`src/rtl/ghash_seq.sv`:
```
// GHASH input sequencer: merges AAD, ciphertext and the final length block into
// one zero-padded 128-bit stream behind a single-entry valid/ready output register.
module ghash_seq #(
  parameter int CNT_W = 16,
  parameter int LEN_W = 64
) (
  input  logic             clk,
  input  logic             rst,
  input  logic             start,
  input  logic [CNT_W-1:0] aad_total,
  input  logic [CNT_W-1:0] ct_total,
  input  logic [127:0]     aad_in,
  input  logic [4:0]       aad_byte_len,
  input  logic             aad_valid,
  output logic             aad_ready,
  input  logic [127:0]     ct_in,
  input  logic [4:0]       ct_byte_len,
  input  logic             ct_valid,
  output logic             ct_ready,
  output logic [127:0]     ghash_data,
  output logic             ghash_valid,
  output logic             ghash_last,
  input  logic             ghash_ready,
  output logic             busy,
  output logic             done
);

  typedef enum logic [2:0] {S_IDLE, S_AAD, S_CT, S_LEN, S_WAIT} state_t;

  state_t             state_q, state_d;
  logic [CNT_W-1:0]   aad_tot_q, aad_tot_d;
  logic [CNT_W-1:0]   ct_tot_q, ct_tot_d;
  logic [CNT_W-1:0]   cnt_q, cnt_d;
  logic [LEN_W-1:0]   aad_bits_q, aad_bits_d;
  logic [LEN_W-1:0]   ct_bits_q, ct_bits_d;
  logic [127:0]       data_q, data_d;
  logic               valid_q, valid_d;
  logic               last_q, last_d;
  logic               done_q, done_d;
  logic               loadable;

  function automatic logic [4:0] eff_len(input logic [4:0] bl);
    return (bl == 5'd0 || bl >= 5'd16) ? 5'd16 : bl;
  endfunction

  function automatic logic [127:0] pad(input logic [127:0] d, input logic [4:0] bl);
    int sh;
    sh = 8 * (16 - int'(eff_len(bl)));
    return d & ({128{1'b1}} << sh);
  endfunction

  function automatic logic [LEN_W-1:0] bits_of(input logic [4:0] bl);
    return LEN_W'({eff_len(bl), 3'b000});
  endfunction

  always_comb begin
    state_d    = state_q;
    aad_tot_d  = aad_tot_q;
    ct_tot_d   = ct_tot_q;
    cnt_d      = cnt_q;
    aad_bits_d = aad_bits_q;
    ct_bits_d  = ct_bits_q;
    data_d     = data_q;
    last_d     = last_q;
    done_d     = 1'b0;
    aad_ready  = 1'b0;
    ct_ready   = 1'b0;
    loadable   = !valid_q || ghash_ready;
    valid_d    = valid_q && !ghash_ready;

    case (state_q)
      S_IDLE: begin
        if (start) begin
          aad_tot_d  = aad_total;
          ct_tot_d   = ct_total;
          cnt_d      = '0;
          aad_bits_d = '0;
          ct_bits_d  = '0;
          if (aad_total != '0)     state_d = S_AAD;
          else if (ct_total != '0) state_d = S_CT;
          else begin
            // Empty message: the all-zero length block goes out immediately.
            data_d  = '0;
            valid_d = 1'b1;
            last_d  = 1'b1;
            state_d = S_WAIT;
          end
        end
      end
      S_AAD: begin
        aad_ready = loadable;
        if (aad_valid && loadable) begin
          data_d     = pad(aad_in, aad_byte_len);
          valid_d    = 1'b1;
          last_d     = 1'b0;
          aad_bits_d = aad_bits_q + bits_of(aad_byte_len);
          if (cnt_q == aad_tot_q - CNT_W'(1)) begin
            cnt_d   = '0;
            state_d = (ct_tot_q != '0) ? S_CT : S_LEN;
          end else begin
            cnt_d = cnt_q + CNT_W'(1);
          end
        end
      end
      S_CT: begin
        ct_ready = loadable;
        if (ct_valid && loadable) begin
          data_d    = pad(ct_in, ct_byte_len);
          valid_d   = 1'b1;
          last_d    = 1'b0;
          ct_bits_d = ct_bits_q + bits_of(ct_byte_len);
          if (cnt_q == ct_tot_q - CNT_W'(1)) begin
            cnt_d   = '0;
            state_d = S_LEN;
          end else begin
            cnt_d = cnt_q + CNT_W'(1);
          end
        end
      end
      S_LEN: begin
        if (loadable) begin
          data_d  = {64'(aad_bits_q), 64'(ct_bits_q)};
          valid_d = 1'b1;
          last_d  = 1'b1;
          state_d = S_WAIT;
        end
      end
      S_WAIT: begin
        if (valid_q && ghash_ready) begin
          done_d  = 1'b1;
          last_d  = 1'b0;
          state_d = S_IDLE;
        end
      end
      default: state_d = S_IDLE;
    endcase
  end

  always_ff @(posedge clk or negedge rst) begin
    if (!rst) begin
      state_q    <= S_IDLE;
      aad_tot_q  <= '0;
      ct_tot_q   <= '0;
      cnt_q      <= '0;
      aad_bits_q <= '0;
      ct_bits_q  <= '0;
      data_q     <= '0;
      valid_q    <= 1'b0;
      last_q     <= 1'b0;
      done_q     <= 1'b0;
    end else begin
      state_q    <= state_d;
      aad_tot_q  <= aad_tot_d;
      ct_tot_q   <= ct_tot_d;
      cnt_q      <= cnt_d;
      aad_bits_q <= aad_bits_d;
      ct_bits_q  <= ct_bits_d;
      data_q     <= data_d;
      valid_q    <= valid_d;
      last_q     <= last_d;
      done_q     <= done_d;
    end
  end

  assign ghash_data  = data_q;
  assign ghash_valid = valid_q;
  assign ghash_last  = last_q;
  assign done        = done_q;
  assign busy        = (state_q != S_IDLE);

endmodule

```
`config.mk`:
```
export PLATFORM = asap7
export DESIGN_NAME = ghash_seq
export DESIGN_NICKNAME = d
export VERILOG_FILES = /design/src/rtl/ghash_seq.sv
export SDC_FILE = /design/constraint.sdc
export NUM_CORES = 1
export LEC_CHECK = 0
export ABC_AREA = 1
export BUFFER_PORTS_ARGS = -buffer_cell BUFx2_ASAP7_75t_R
export CELL_PAD_IN_SITES_DETAIL_PLACEMENT = 1
export CELL_PAD_IN_SITES_GLOBAL_PLACEMENT = 1
export CORE_UTILIZATION = 40
export CORNER = TC
export DETAILED_ROUTE_END_ITERATION = 16
export PLACE_DENSITY_LB_ADDON = 0.05
export SETUP_SLACK_MARGIN = 40.0
export SYNTH_ARGS = -nofsm -noshare
export SYNTH_HDL_FRONTEND = slang
export SYNTH_SLANG_ARGS = --single-unit
```
`constraint.sdc`:
```
# times in ps, capacitances in fF
create_clock -name clk -period 700 [get_ports clk]
set_input_delay 70 -clock clk [delete_from_list [all_inputs] [get_ports clk]]
set_output_delay 70 -clock clk [all_outputs]
set_load 1 [all_outputs]
```
==> results of run 1 <==
[routing by layer]
layer | up-vias | share of wire, %
M5 | 0 | 4.4
M4 | 350 | 10
M2 | 15590 | 38
M7 | - | 0
M1 | 9762 | -
M3 | 1762 | 48
M6 | 0 | 0
[cells by family (layout without fill, tap and decap cells)]
logic type | count (synthesis) | after routing | share of synthesized area (%)
AO/OA/AOI/OAI | 689 | 689 | 23.09
XOR/XNOR | 61 | 61 | 3.026
adder cells (fa/ha/maj) | 1 | 1 | 0.06305
buffers and inverters | 540 | 957 | 8.781
flip-flops | 304 | 304 | 35.59
other | 1 | 304 | 0.01351
AND/OR/NAND/NOR | 995 | 995 | 29.43
[worst max path at each step]
stage	start	end	slack, ps	cells past startpoint
after floorplan	aad_byte_len[4]	aad_bits_q[33]$_DFFE_PN0P_	314	15
after global placement	state_q[2]$_DFFE_PN0P_	aad_bits_q[46]$_DFFE_PN0P_	141	12
after detailed placement	state_q[2]$_DFFE_PN0P_	aad_bits_q[46]$_DFFE_PN0P_	129	12
after CTS	state_q[2]$_DFFE_PN0P_	aad_bits_q[46]$_DFFE_PN0P_	134	12
after global routing	state_q[2]$_DFFE_PN0P_	aad_bits_q[46]$_DFFE_PN0P_	108	12
final	state_q[2]$_DFFE_PN0P_	aad_bits_q[46]$_DFFE_PN0P_	121	12
[power by group through the flow]
stage | Combinational [mW] | Clock, mW | Sequential (mW)
after floorplan | 1.01 | 0 | 0.624
after global placement | 1.20 | 0 | 0.651
after detailed placement | 1.21 | 0 | 0.654
after CTS | 1.22 | 0.436 | 0.645
after global routing | 1.27 | 0.452 | 0.651
final | 1.21 | 0.433 | 0.643
[flip-flops by register name, summed over array words and instances, names as in the netlist]
register     flops
aad_bits_q      61
state_q          3
ghash_last       1
done             1
cnt_q           16
ghash_data     128
ghash_valid      1
aad_tot_q       16
ct_bits_q       61
ct_tot_q        16
[cell usage in the layout (no fill, tap or decap), types with 9 or more instances in the layout]
master,netlist,final
OR4x1,31,31
INVx1,425,424
AND4x1,47,47
AND2x2,107,107
TIEHIx1,1,304
INVx3,4,9
AO32x1,50,50
NOR2x2,11,11
AO22x1,35,35
BUFx2,65,463
NAND2x1,200,200
BUFx16f,0,18
NOR3x1,23,23
BUFx3,25,13
AO221x1,26,26
AOI21x1,74,74
OA211x2,29,29
XOR2x2,49,49
AOI221x1,9,9
NOR2x1,289,289
OAI21x1,121,121
DFFASRHQNx1,304,304
OR3x1,31,31
NAND2x2,13,13
AO21x1,229,229
NAND3x1,44,44
XNOR2x2,11,11
BUFx8,0,9
AND5x1,16,16
AND3x1,171,171
OA21x2,101,101
[cell type report]
cell class	count	share of cell area (%)
multi-input combinational	1746	47.36
clock buffer	30	2.033
tap	263	2.017
clock inverter	6	0.1227
sequential	304	30.31
timing repair buffer	484	9.546
inverter	437	5.112
tie	304	3.498
[what timing repair did]
action	CTS	global route
hold buffers	24	1
gates resized for setup	0	0
hold endpoints to repair	62	1
[metrics by stage]
stage               power [mW]  std cells  setup slack, ps  hold WS (ps)
floorplan                1.635       2894            313.7         48.84
global placement         1.848       3512            140.5         56.82
detailed placement       1.863       3513            129.4         57.39
CTS                      2.297       3573            133.5        0.4801
global route             2.374       3574            108.1         4.171
finish                   2.288       3574            120.6         10.70
[critical path: stages, from the launching register on]
cell         delay (ps)
DFFASRHQNx1          98
NAND2x2              45
NOR2x1               16
BUFx3                35
INVx3                17
OAI22x1              22
NOR2x1               70
INVx2                89
NOR2x1               56
AND3x1               48
NAND2x1              17
AND2x2               24
NOR2x1               11
==> Implementation_results.wiki, run 1 <==
{| class="wikitable"
! Metric !! Value
|-
| Count of endpoints failing hold in the final timing report || 0
|-
| M4 wire length || 1.101 mm
|-
| Type of origin of the critical path || register
|-
| First-pass iteration count of the detailed router || 6
|-
| Global Route M2 Usage || 31.67%
|-
| Power share of the clock group || 18.9%
|-
| Post CTS Setup Buffer Count || 0
|-
| Initial core utilization || 40.21%
|-
| Standby leakage power || 282.1 nW
|-
| Setup slack, reg-to-reg || 121 ps
|-
| Placeable core area || 805.3 µm²
|-
| Placed standard-cell area || 370.2 µm²
|-
| Count of synthesis-stage warnings from yosys || 1
|-
| Highest achievable clock rate || 1726 MHz
|-
| Count of antenna diodes in the layout || 0
|-
| Critical hold path startpoint || ct_total[2]
|-
| Min-Delay Path Depth || 3
|-
| Source of the worst register-to-register timing path || state_q[2]$_DFFE_PN0P_
|-
| Fraction of registers with async set/reset || 100.0%
|-
| Run status || finished, final reports clean
|-
| Via count of the first global-routing pass || 25340
|-
| Most used routing layer in global routing || M2
|-
| Transition at the pin with the smallest max-transition slack || 304.6 ps
|-
| GRT M3 Usage || 27.50%
|-
| Class of the most critical hold timing path || input pin to register
|-
| Final clock period utilization by the worst path || 82.77%
|-
| CTS tree || done
|-
| Flip-flop and latch count after synthesis || 304
|-
| Post-Syn Instances || 2591
|-
| Mean instance size in the synthesized netlist || 0.1250 µm²
|-
| Crit path time final || 579.4 ps
|-
| Crit. End Element || register
|-
| Clock sink count || 304
|-
| Area delta synth->final || 17.42%
|-
| Post-route M2 wirelength || 4.110 mm
|-
| RSZ-0062 raised after global routing || false
|-
| I/O pin count || 438
|-
| Routability-driven placement congestion ratio || 0.6224
|-
| Critical setup path kind || register to register
|-
| CTS max path bufs || 3
|-
| DR vias || 27460
|-
| Arrival time at the worst endpoint || 652 ps
|-
| Routed vias/inst || 7.684
|-
| Number of DRC markers in iteration 0 || 512
|-
| CP max FO || 22
|-
| Yosys top cell area share || 35.59%
|-
| Buffers on Ports || 437
|-
| Largest net degree at the start of global routing || 111
|-
| Die X || 30.45 µm
|-
| Count of unresolved DRC violations after routing || 0
|-
| Global-route wire length before repair || 15.59 mm
|-
| M4 Resource Use GR || 3.753%
|-
| Maximum clock skew at final layout || 11.14 ps
|-
| Req. time, crit path || 772 ps
|-
| Die Height || 30.45 µm
|-
| Clock latency on the worst-skew pair || 95 ps
|-
| Register area || 115.2 µm²
|-
| Setup Viol. Count Final || 0
|-
| Logic depth of the worst register-to-register path || 12
|-
| Worst-case headroom to the max-slew limit || 4.812%
|-
| Total routed wirelength || 10.84 mm
|-
| Layout net count || 3602
|-
| Peak supply drop || 0.002477 V
|-
| Min-Delay Endpoint || ct_tot_q[2]$_DFFE_PN0P_
|-
| Global-route usage over all layers || 13.60%
|-
| Proportion of total power due to net switching || 45.60%
|-
| Final ANT Viol Nets || 0
|-
| Count of unique library cells instantiated by Yosys || 44
|-
| Maxcap violations || 0
|-
| Fraction of the yosys area taken by sequential cells || 35.59%
|-
| Top cells by count, synth || INVx1, DFFASRHQNx1, NOR2x1, AO21x1, NAND2x1
|-
| HPWL after DPL || 8.603 mm
|-
| Area of the multi-input gates || 180.0 µm²
|-
| Final cell utilization of the core || 47.21%
|-
| Fill cell instance count of the final layout || 5715
|-
| Root Driver || BUFx8
|-
| Library cell with the highest instance count after synthesis || INVx1
|-
| Routed wire length per instance || 3.034 µm
|-
| Clock edge transition at the registers on the reported setup and hold paths || 16 ps
|-
| Cell type contributing the most total cell area after synthesis || DFFASRHQNx1
|-
| CTS H-tree lvls || 1
|-
| Capture instance of the worst register-to-register path || aad_bits_q[46]$_DFFE_PN0P_
|-
| Remaining Overflow, GRT || 0
|-
| Area of all placed cells without fillers || 380.2 µm²
|-
| Internal || 1.244 mW
|-
| Share of layout cells above drive strength 1 || 26.16%
|-
| Number of buffers created by CTS || 20
|-
| Combinational cell fraction of total power || 53.0%
|-
| Sequential Power Share || 28.1%
|-
| Die footprint || 927.2 µm²
|-
| Number of pins exceeding their max-slew limit in the final report || 0
|-
| Biggest area contributors in the synthesized netlist || DFFASRHQNx1, NOR2x1, AO21x1, INVx1, NAND2x1
|-
| Mapped cell area || 323.8 µm²
|-
| Primary FF master, synth || DFFASRHQNx1
|-
| Core Rows || 105
|-
| Routed length on M3 || 5.150 mm
|-
| Net Sw Power || 1.043 mW
|-
| P per Cell Area || 6018 nW/µm²
|-
| Setup_tns || 0 ps
|}
(Power assumes the default switching activity.)
==> run 2: changes to the inputs <==
==> constraint.sdc (replaced) <==
# times in ps, capacitances in fF
create_clock -name clk -period 570 [get_ports clk]
set_input_delay 57 -clock clk [delete_from_list [all_inputs] [get_ports clk]]
set_output_delay 57 -clock clk [all_outputs]
set_load 1 [all_outputs]
==> run 2 against run 1 <==
  * Hold slack got worse by 7.4 ps
  * First-iteration DRC count rose by 7.6%
  * Clock power rose by 19%
  * Non-clock buffer count rose by 74
  * Setup slack got worse by 58 ps
  * Highest routed layer is now M6
  * Critical endpoint is now ghash_data[83]$_DFFE_PN0P_
  * Die area did not move
  * Sequential share of layout area fell by 0.40 points
  * Maximum frequency rose by 14%
==> Implementation_results.wiki, run 2 (synthesis gave the netlist of run 1 again) <==
{| class="wikitable"
! Metric !! Value
|-
| Peak supply drop || 0.003113 V
|-
| Placeable core area || 805.3 µm²
|-
| Root Driver || BUFx8
|-
| Clock latency on the worst-skew pair || 95 ps
|-
| Critical setup path kind || register to register
|-
| I/O pin count || 438
|-
| Commonest cells after routing, fill and taps aside || BUFx2, INVx1, DFFASRHQNx1, TIEHIx1, NOR2x1
|-
| RSZ-0062 raised after global routing || false
|-
| Setup_tns || 0 ps
|-
| Critical-path cell list || NAND2x2 > NOR2x2 > INVx4 > OAI22x1 > AOI211x1 > OA21x2 > AND2x4 > INVx4 > BUFx6f > NOR2x1 > AO21x1
|-
| Final cell utilization of the core || 47.85%
|-
| Transition at the pin with the smallest max-transition slack || 249.3 ps
|-
| Most common cell after layout, fill and taps aside || BUFx2
|-
| HPWL after DPL || 8.611 mm
|-
| Crit. End Element || register
|-
| Crit path buffers/inverters || 3
|-
| Number of pins exceeding their max-slew limit in the final report || 0
|-
| Setup Viol. Count Final || 0
|-
| Maxcap violations || 0
|-
| Via count of the first global-routing pass || 25720
|-
| Number of DRC markers in iteration 0 || 551
|-
| Final clock period utilization by the worst path || 89.01%
|-
| Buffers on Ports || 437
|-
| Crit path time final || 507.4 ps
|-
| CTS tree || done
|-
| Routability-driven placement congestion ratio || 0.6034
|-
| Run status || finished, final reports clean
|-
| Die footprint || 927.2 µm²
|-
| M4 wire length || 1.073 mm
|-
| Flip-flop count of the largest register, all copies and words added || 128
|-
| Class of the most critical hold timing path || input pin to register
|-
| Cell with the biggest individual delay on the critical path || DFFASRHQNx1
|-
| Routed wire length per instance || 2.999 µm
|-
| Number of buffers created by CTS || 20
|-
| Count of antenna diodes in the layout || 0
|-
| Total routed wirelength || 10.93 mm
|-
| CTS H-tree lvls || 1
|-
| Type of origin of the critical path || register
|-
| First-pass iteration count of the detailed router || 6
|-
| Most repeated library cell on the critical path || INVx4
|-
| Initial core utilization || 40.21%
|-
| Delay-heaviest family, CP || simple AND/OR/NAND/NOR gates
|-
| Count of endpoints failing hold in the final timing report || 0
|-
| Final ANT Viol Nets || 0
|-
| Area delta synth->final || 19.01%
|-
| Routed vias/inst || 7.595
|-
| Count of unresolved DRC violations after routing || 0
|-
| Post-route M2 wirelength || 4.067 mm
|-
| Layout net count || 3676
|-
| P per Cell Area || 7294 nW/µm²
|-
| Global-route wire length before repair || 15.78 mm
|-
| Remaining Overflow, GRT || 0
|-
| Arrival time at the worst endpoint || 580 ps
|-
| Core Rows || 105
|-
| Die Height || 30.45 µm
|-
| Req. time, crit path || 643 ps
|-
| Clock sink count || 304
|-
| CTS max path bufs || 3
|-
| Global-route usage over all layers || 13.78%
|-
| Peak per-stage delay on the critical path || 96 ps
|-
| Die X || 30.45 µm
|-
| Clock edge transition at the registers on the reported setup and hold paths || 19 ps
|-
| DR vias || 27690
|-
| CP max FO || 41
|-
| Largest net degree at the start of global routing || 111
|-
| Area of all placed cells without fillers || 385.3 µm²
|-
| Maximum clock skew at final layout || 11.45 ps
|-
| Routed length on M3 || 5.284 mm
|-
| Highest achievable clock rate || 1971 MHz
|-
| Standby leakage power || 287.0 nW
|-
| Placed standard-cell area || 370.1 µm²
|-
| Worst-case headroom to the max-slew limit || 22.11%
|-
| Share of layout cells above drive strength 1 || 27.76%
|}
==> run 2: cell types whose count changed in the layout (fill, tap and decap cells not counted) <==
cell | before | now
NOR2x2 | 11 | 12
BUFx4f | 0 | 1
BUFx2 | 463 | 532
BUFx3 | 13 | 16
BUFx10 | 3 | 2
INVx6 | 0 | 1
BUFx8 | 9 | 7
NOR2x1 | 289 | 288
BUFx4 | 0 | 1
==> run 2: where the power goes <==
group	leakage [nW]	internal, mW	switching (mW)
sequential	45.0	0.666	0.124
combinational	230	0.591	0.914
clock	11.8	0.269	0.246
total	287	1.53	1.28
==> run 2: what timing repair did <==
action | CTS | global route
hold buffers | 91 | 4
setup buffers | 0 | 3
endpoints found under the hold margin | 133 | 4
endpoints found under the setup margin | 0 | 39
==> run 2: path summary, 6_finish.rpt <==
| path | end | from | slack (ps) | depth (start not counted) |
|---|---|---|---|---|
| min in group asynchronous | ghash_data[66]$_DFFE_PN0P_ | rst | 10 | 3 |
| worst max-delay path | ghash_data[83]$_DFFE_PN0P_ | state_q[1]$_DFFE_PN0P_ | 63 | 11 |
| worst max register to register | ghash_data[83]$_DFFE_PN0P_ | state_q[1]$_DFFE_PN0P_ | 63 | 11 |
| max in group asynchronous | ghash_data[88]$_DFFE_PN0P_ | rst | 479 | 3 |
| worst min-delay path | ghash_data[76]$_DFFE_PN0P_ | ct_in[76] | 3 | 5 |
| worst min register to register | ghash_data[78]$_DFFE_PN0P_ | ghash_data[78]$_DFFE_PN0P_ | 56 | 1 |
==> run 2: cell type report <==
| class | instances | area (µm²) |
|---|---|---|
| fill | 5791 | 419.9 |
| inverter | 437 | 19.45 |
| tap | 263 | 7.669 |
| clock inverter | 7 | 0.5686 |
| tie | 304 | 13.30 |
| sequential | 304 | 115.2 |
| timing repair buffer | 558 | 41.77 |
| clock buffer | 27 | 7.203 |
| multi-input combinational | 1746 | 180.1 |
==> run 2: per-layer routing <==
metal,global-route usage [%],share of wire [%]
M3,28.37,48
M7,0,0
M4,3.509,9.8
M2,31.68,37
M5,3.671,4.6
M6,0,0.018
==> run 2: metrics by stage <==
| stage | setup slack, ps | hold WS [ps] | std cells | power, mW |
|---|---|---|---|---|
| 3_5_place_dp | 57.58 | 57.18 | 3514 | 2.288 |
| 6_report | 62.64 | 3.350 | 3646 | 2.811 |
| 3_3_place_gp | 71.56 | 57.04 | 3514 | 2.266 |
| 4_1_cts | 54.82 | 0.6389 | 3639 | 2.813 |
| 2_1_floorplan | 189.7 | 35.84 | 2894 | 2.008 |
| 5_1_grt | 55.37 | 0.3844 | 3646 | 2.919 |
==> run 2: worst register-to-register path: cells and delay by family (launching register included) <==
family,cells,stage delay (ps)
AO/OA/AOI/OAI,4,107
buffers and inverters,3,148
AND/OR/NAND/NOR,4,138
flip-flops,1,96
==> run 3: changes to the inputs <==
--- a/config.mk
+++ b/config.mk
@@ -13,6 +13,8 @@
 export CORNER = TC
 export DETAILED_ROUTE_END_ITERATION = 16
 export PLACE_DENSITY_LB_ADDON = 0.05
+export RECOVER_POWER = 100
+export REMOVE_ABC_BUFFERS = 1
 export SETUP_SLACK_MARGIN = 40.0
 export SYNTH_ARGS = -nofsm -noshare
 export SYNTH_HDL_FRONTEND = slang
==> run 3 against run 2 <==
  * Critical endpoint is now aad_bits_q[33]$_DFFE_PN0P_
  * Final cell count fell by 0.55%
  * Power fell by 1.8%
  * Clock skew fell by 1.2 ps
  * Highest routed layer is now M5
  * Via count fell by 0.98%
  * Largest power group unchanged
  * First-iteration DRC count fell by 11%
  * Sequential power barely moved
  * Clock power fell by 4.5%
  * The run now ends with max-slew violations unresolved
  * Critical path depth rose by 2
  * Die area did not move
==> Implementation_results.wiki, run 3 (synthesis gave the netlist of run 1 again) <==
{| class="wikitable"
! Metric !! Value
|-
| Run status || finished with violations
|-
| Violated checks || max-slew violations
|-
| Largest net degree at the start of global routing || 81
|-
| CTS max path bufs || 3
|-
| Routed length on M3 || 4.810 mm
|-
| Highest achievable clock rate || 1906 MHz
|-
| Number of DRC markers in iteration 0 || 489
|-
| Share of layout cells above drive strength 1 || 26.85%
|-
| P per Cell Area || 7226 nW/µm²
|-
| Peak supply drop || 0.004405 V
|-
| Die footprint || 927.2 µm²
|-
| DR vias || 27420
|-
| Global-route usage over all layers || 13.08%
|-
| Critical-path cell list || NAND2x1 > NOR2x2 > INVx4 > OAI22x1 > NOR2x1 > INVx1 > BUFx2 > NOR2x1 > NAND2x2 > INVx1 > NAND2x2 > OAI21x1 > NOR2x2
|-
| M4 wire length || 1.060 mm
|-
| Final ANT Viol Nets || 0
|-
| Setup_tns || 0 ps
|-
| Type of origin of the critical path || register
|-
| HPWL after DPL || 8.099 mm
|-
| CTS H-tree lvls || 1
|-
| CTS tree || done
|-
| Routed wire length per instance || 2.855 µm
|-
| Maxcap violations || 0
|-
| Remaining Overflow, GRT || 0
|-
| Cell total after placement || 3514
|-
| Peak per-stage delay on the critical path || 87 ps
|-
| Initial core utilization || 40.21%
|-
| Commonest cells after routing, fill and taps aside || BUFx2, INVx1, DFFASRHQNx1, TIEHIx1, NOR2x1
|-
| Routability-driven placement congestion ratio || 0.6040
|-
| Layout net count || 3656
|-
| Routed vias/inst || 7.563
|-
| Register area || 115.2 µm²
|-
| Crit. End Element || register
|-
| Placeable core area || 805.3 µm²
|-
| Critical setup path kind || register to register
|-
| Final cell utilization of the core || 47.45%
|-
| Post-route M2 wirelength || 4.149 mm
|-
| Root Driver || BUFx8
|-
| Core Rows || 105
|-
| Class of the most critical hold timing path || input pin to register
|-
| CP max FO || 12
|-
| Transition at the pin with the smallest max-transition slack || 470.0 ps
|-
| Non-filler cells, final || 3626
|-
| Number of pins exceeding their max-slew limit in the final report || 347
|-
| Final clock period utilization by the worst path || 92.06%
|-
| Power after layout || 2.761 mW
|-
| First-pass iteration count of the detailed router || 6
|-
| Setup Viol. Count Final || 0
|-
| Fill cell instance count of the final layout || 5765
|-
| Count of unresolved DRC violations after routing || 0
|-
| Cell with the biggest individual delay on the critical path || DFFASRHQNx1
|-
| Count of antenna diodes in the layout || 0
|-
| Req. time, crit path || 642 ps
|-
| I/O pin count || 438
|-
| Flip-flop count of the largest register, all copies and words added || 128
|-
| Die X || 30.45 µm
|-
| Area delta synth->final || 18.01%
|-
| Total routed wirelength || 10.35 mm
|-
| Standby leakage power || 282.6 nW
|-
| Die Height || 30.45 µm
|-
| Clock sink count || 304
|-
| Arrival time at the worst endpoint || 597 ps
|-
| Global-route wire length before repair || 15.13 mm
|-
| RSZ-0062 raised after global routing || false
|-
| Count of endpoints failing hold in the final timing report || 0
|-
| Setup slack, reg-to-reg || 45 ps
|-
| Via count of the first global-routing pass || 25380
|-
| Crit path time final || 524.7 ps
|-
| Maximum clock skew at final layout || 10.20 ps
|-
| Number of buffers created by CTS || 19
|-
| Clock latency on the worst-skew pair || 93 ps
|-
| Buffers on Ports || 437
|-
| Area of the multi-input gates || 179.4 µm²
|-
| Most common cell after layout, fill and taps aside || BUFx2
|-
| Worst-case headroom to the max-slew limit || -46.86%
|-
| Clock edge transition at the registers on the reported setup and hold paths || 16 ps
|}
[run 3: changes by cell type in the layout (fill, tap and decap cells not counted), moves of 3 or more]
cell     delta
BUFx3      -11
NOR2x1      +5
BUFx2       +4
INVx2       -4
INVx3       -3
INVx1       +4
NOR2x2      -5
NAND2x2     -5
NAND2x1     +5
BUFx6f      -8
[run 3: layout make-up]
class	instances	share of cell area [%]
flip-flops and latches	304	30.16
inverters	437	5.075
tie cells	304	3.480
multi-input cells	1746	46.95
clock inverters	3	0.06487
repair buffers	539	10.41
clock buffers	30	1.858
well taps	263	2.007
[run 3: power by group]
part	internal (mW)	leakage (nW)	switching (mW)	total [mW]
registers	0.666	45.0	0.121	0.788
clock network	0.258	11.0	0.234	0.492
logic	0.585	227	0.896	1.48
[run 3: repair_timing]
| item | 4_1_cts | 5_1_grt |
|---|---|---|
| hold buffers | 79 | 0 |
| setup endpoints to repair | 0 | 9 |
| endpoints found under the hold margin | 136 | 0 |
| setup buffers | 0 | 0 |
| resized for setup | 0 | 1 |
[run 3: metal layers]
layer	share of wire [%]	global-route usage [%]
M3	46	25.71
M6	0	0
M2	40	32.45
M5	3.2	2.653
M7	0	0
M4	10	3.166
[run 3: through the flow]
step	hold WS [ps]	instance area, µm²	setup slack, ps
after floorplan	35.84	328.0	-283.4
after global placement	56.90	370.4	68.92
after detailed placement	57.30	370.4	54.84
after CTS	0.1093	383.5	58.23
after global routing	0.6335	382.1	29.55
final	5.514	382.1	45.26
[run 3: path summary, 6_finish.rpt]
path	start	to	cells past startpoint
worst max-delay path	state_q[1]$_DFFE_PN0P_	aad_bits_q[33]$_DFFE_PN0P_	13
worst min-delay path	aad_in[44]	ghash_data[44]$_DFFE_PN0P_	3
worst max register to register	state_q[1]$_DFFE_PN0P_	aad_bits_q[33]$_DFFE_PN0P_	13
worst min register to register	ghash_data[73]$_DFFE_PN0P_	ghash_data[73]$_DFFE_PN0P_	1
max in group asynchronous	rst	aad_tot_q[8]$_DFFE_PN0P_	4
min in group asynchronous	rst	ghash_data[18]$_DFFE_PN0P_	3
[run 3: critical path: cells and delay by family, from the launching register on]
kind | cells | cell delay (ps)
DFF | 1 | 87
buffers and inverters | 4 | 168
AOI/OAI and AO/OA | 2 | 46
and+or+nand+nor | 7 | 194
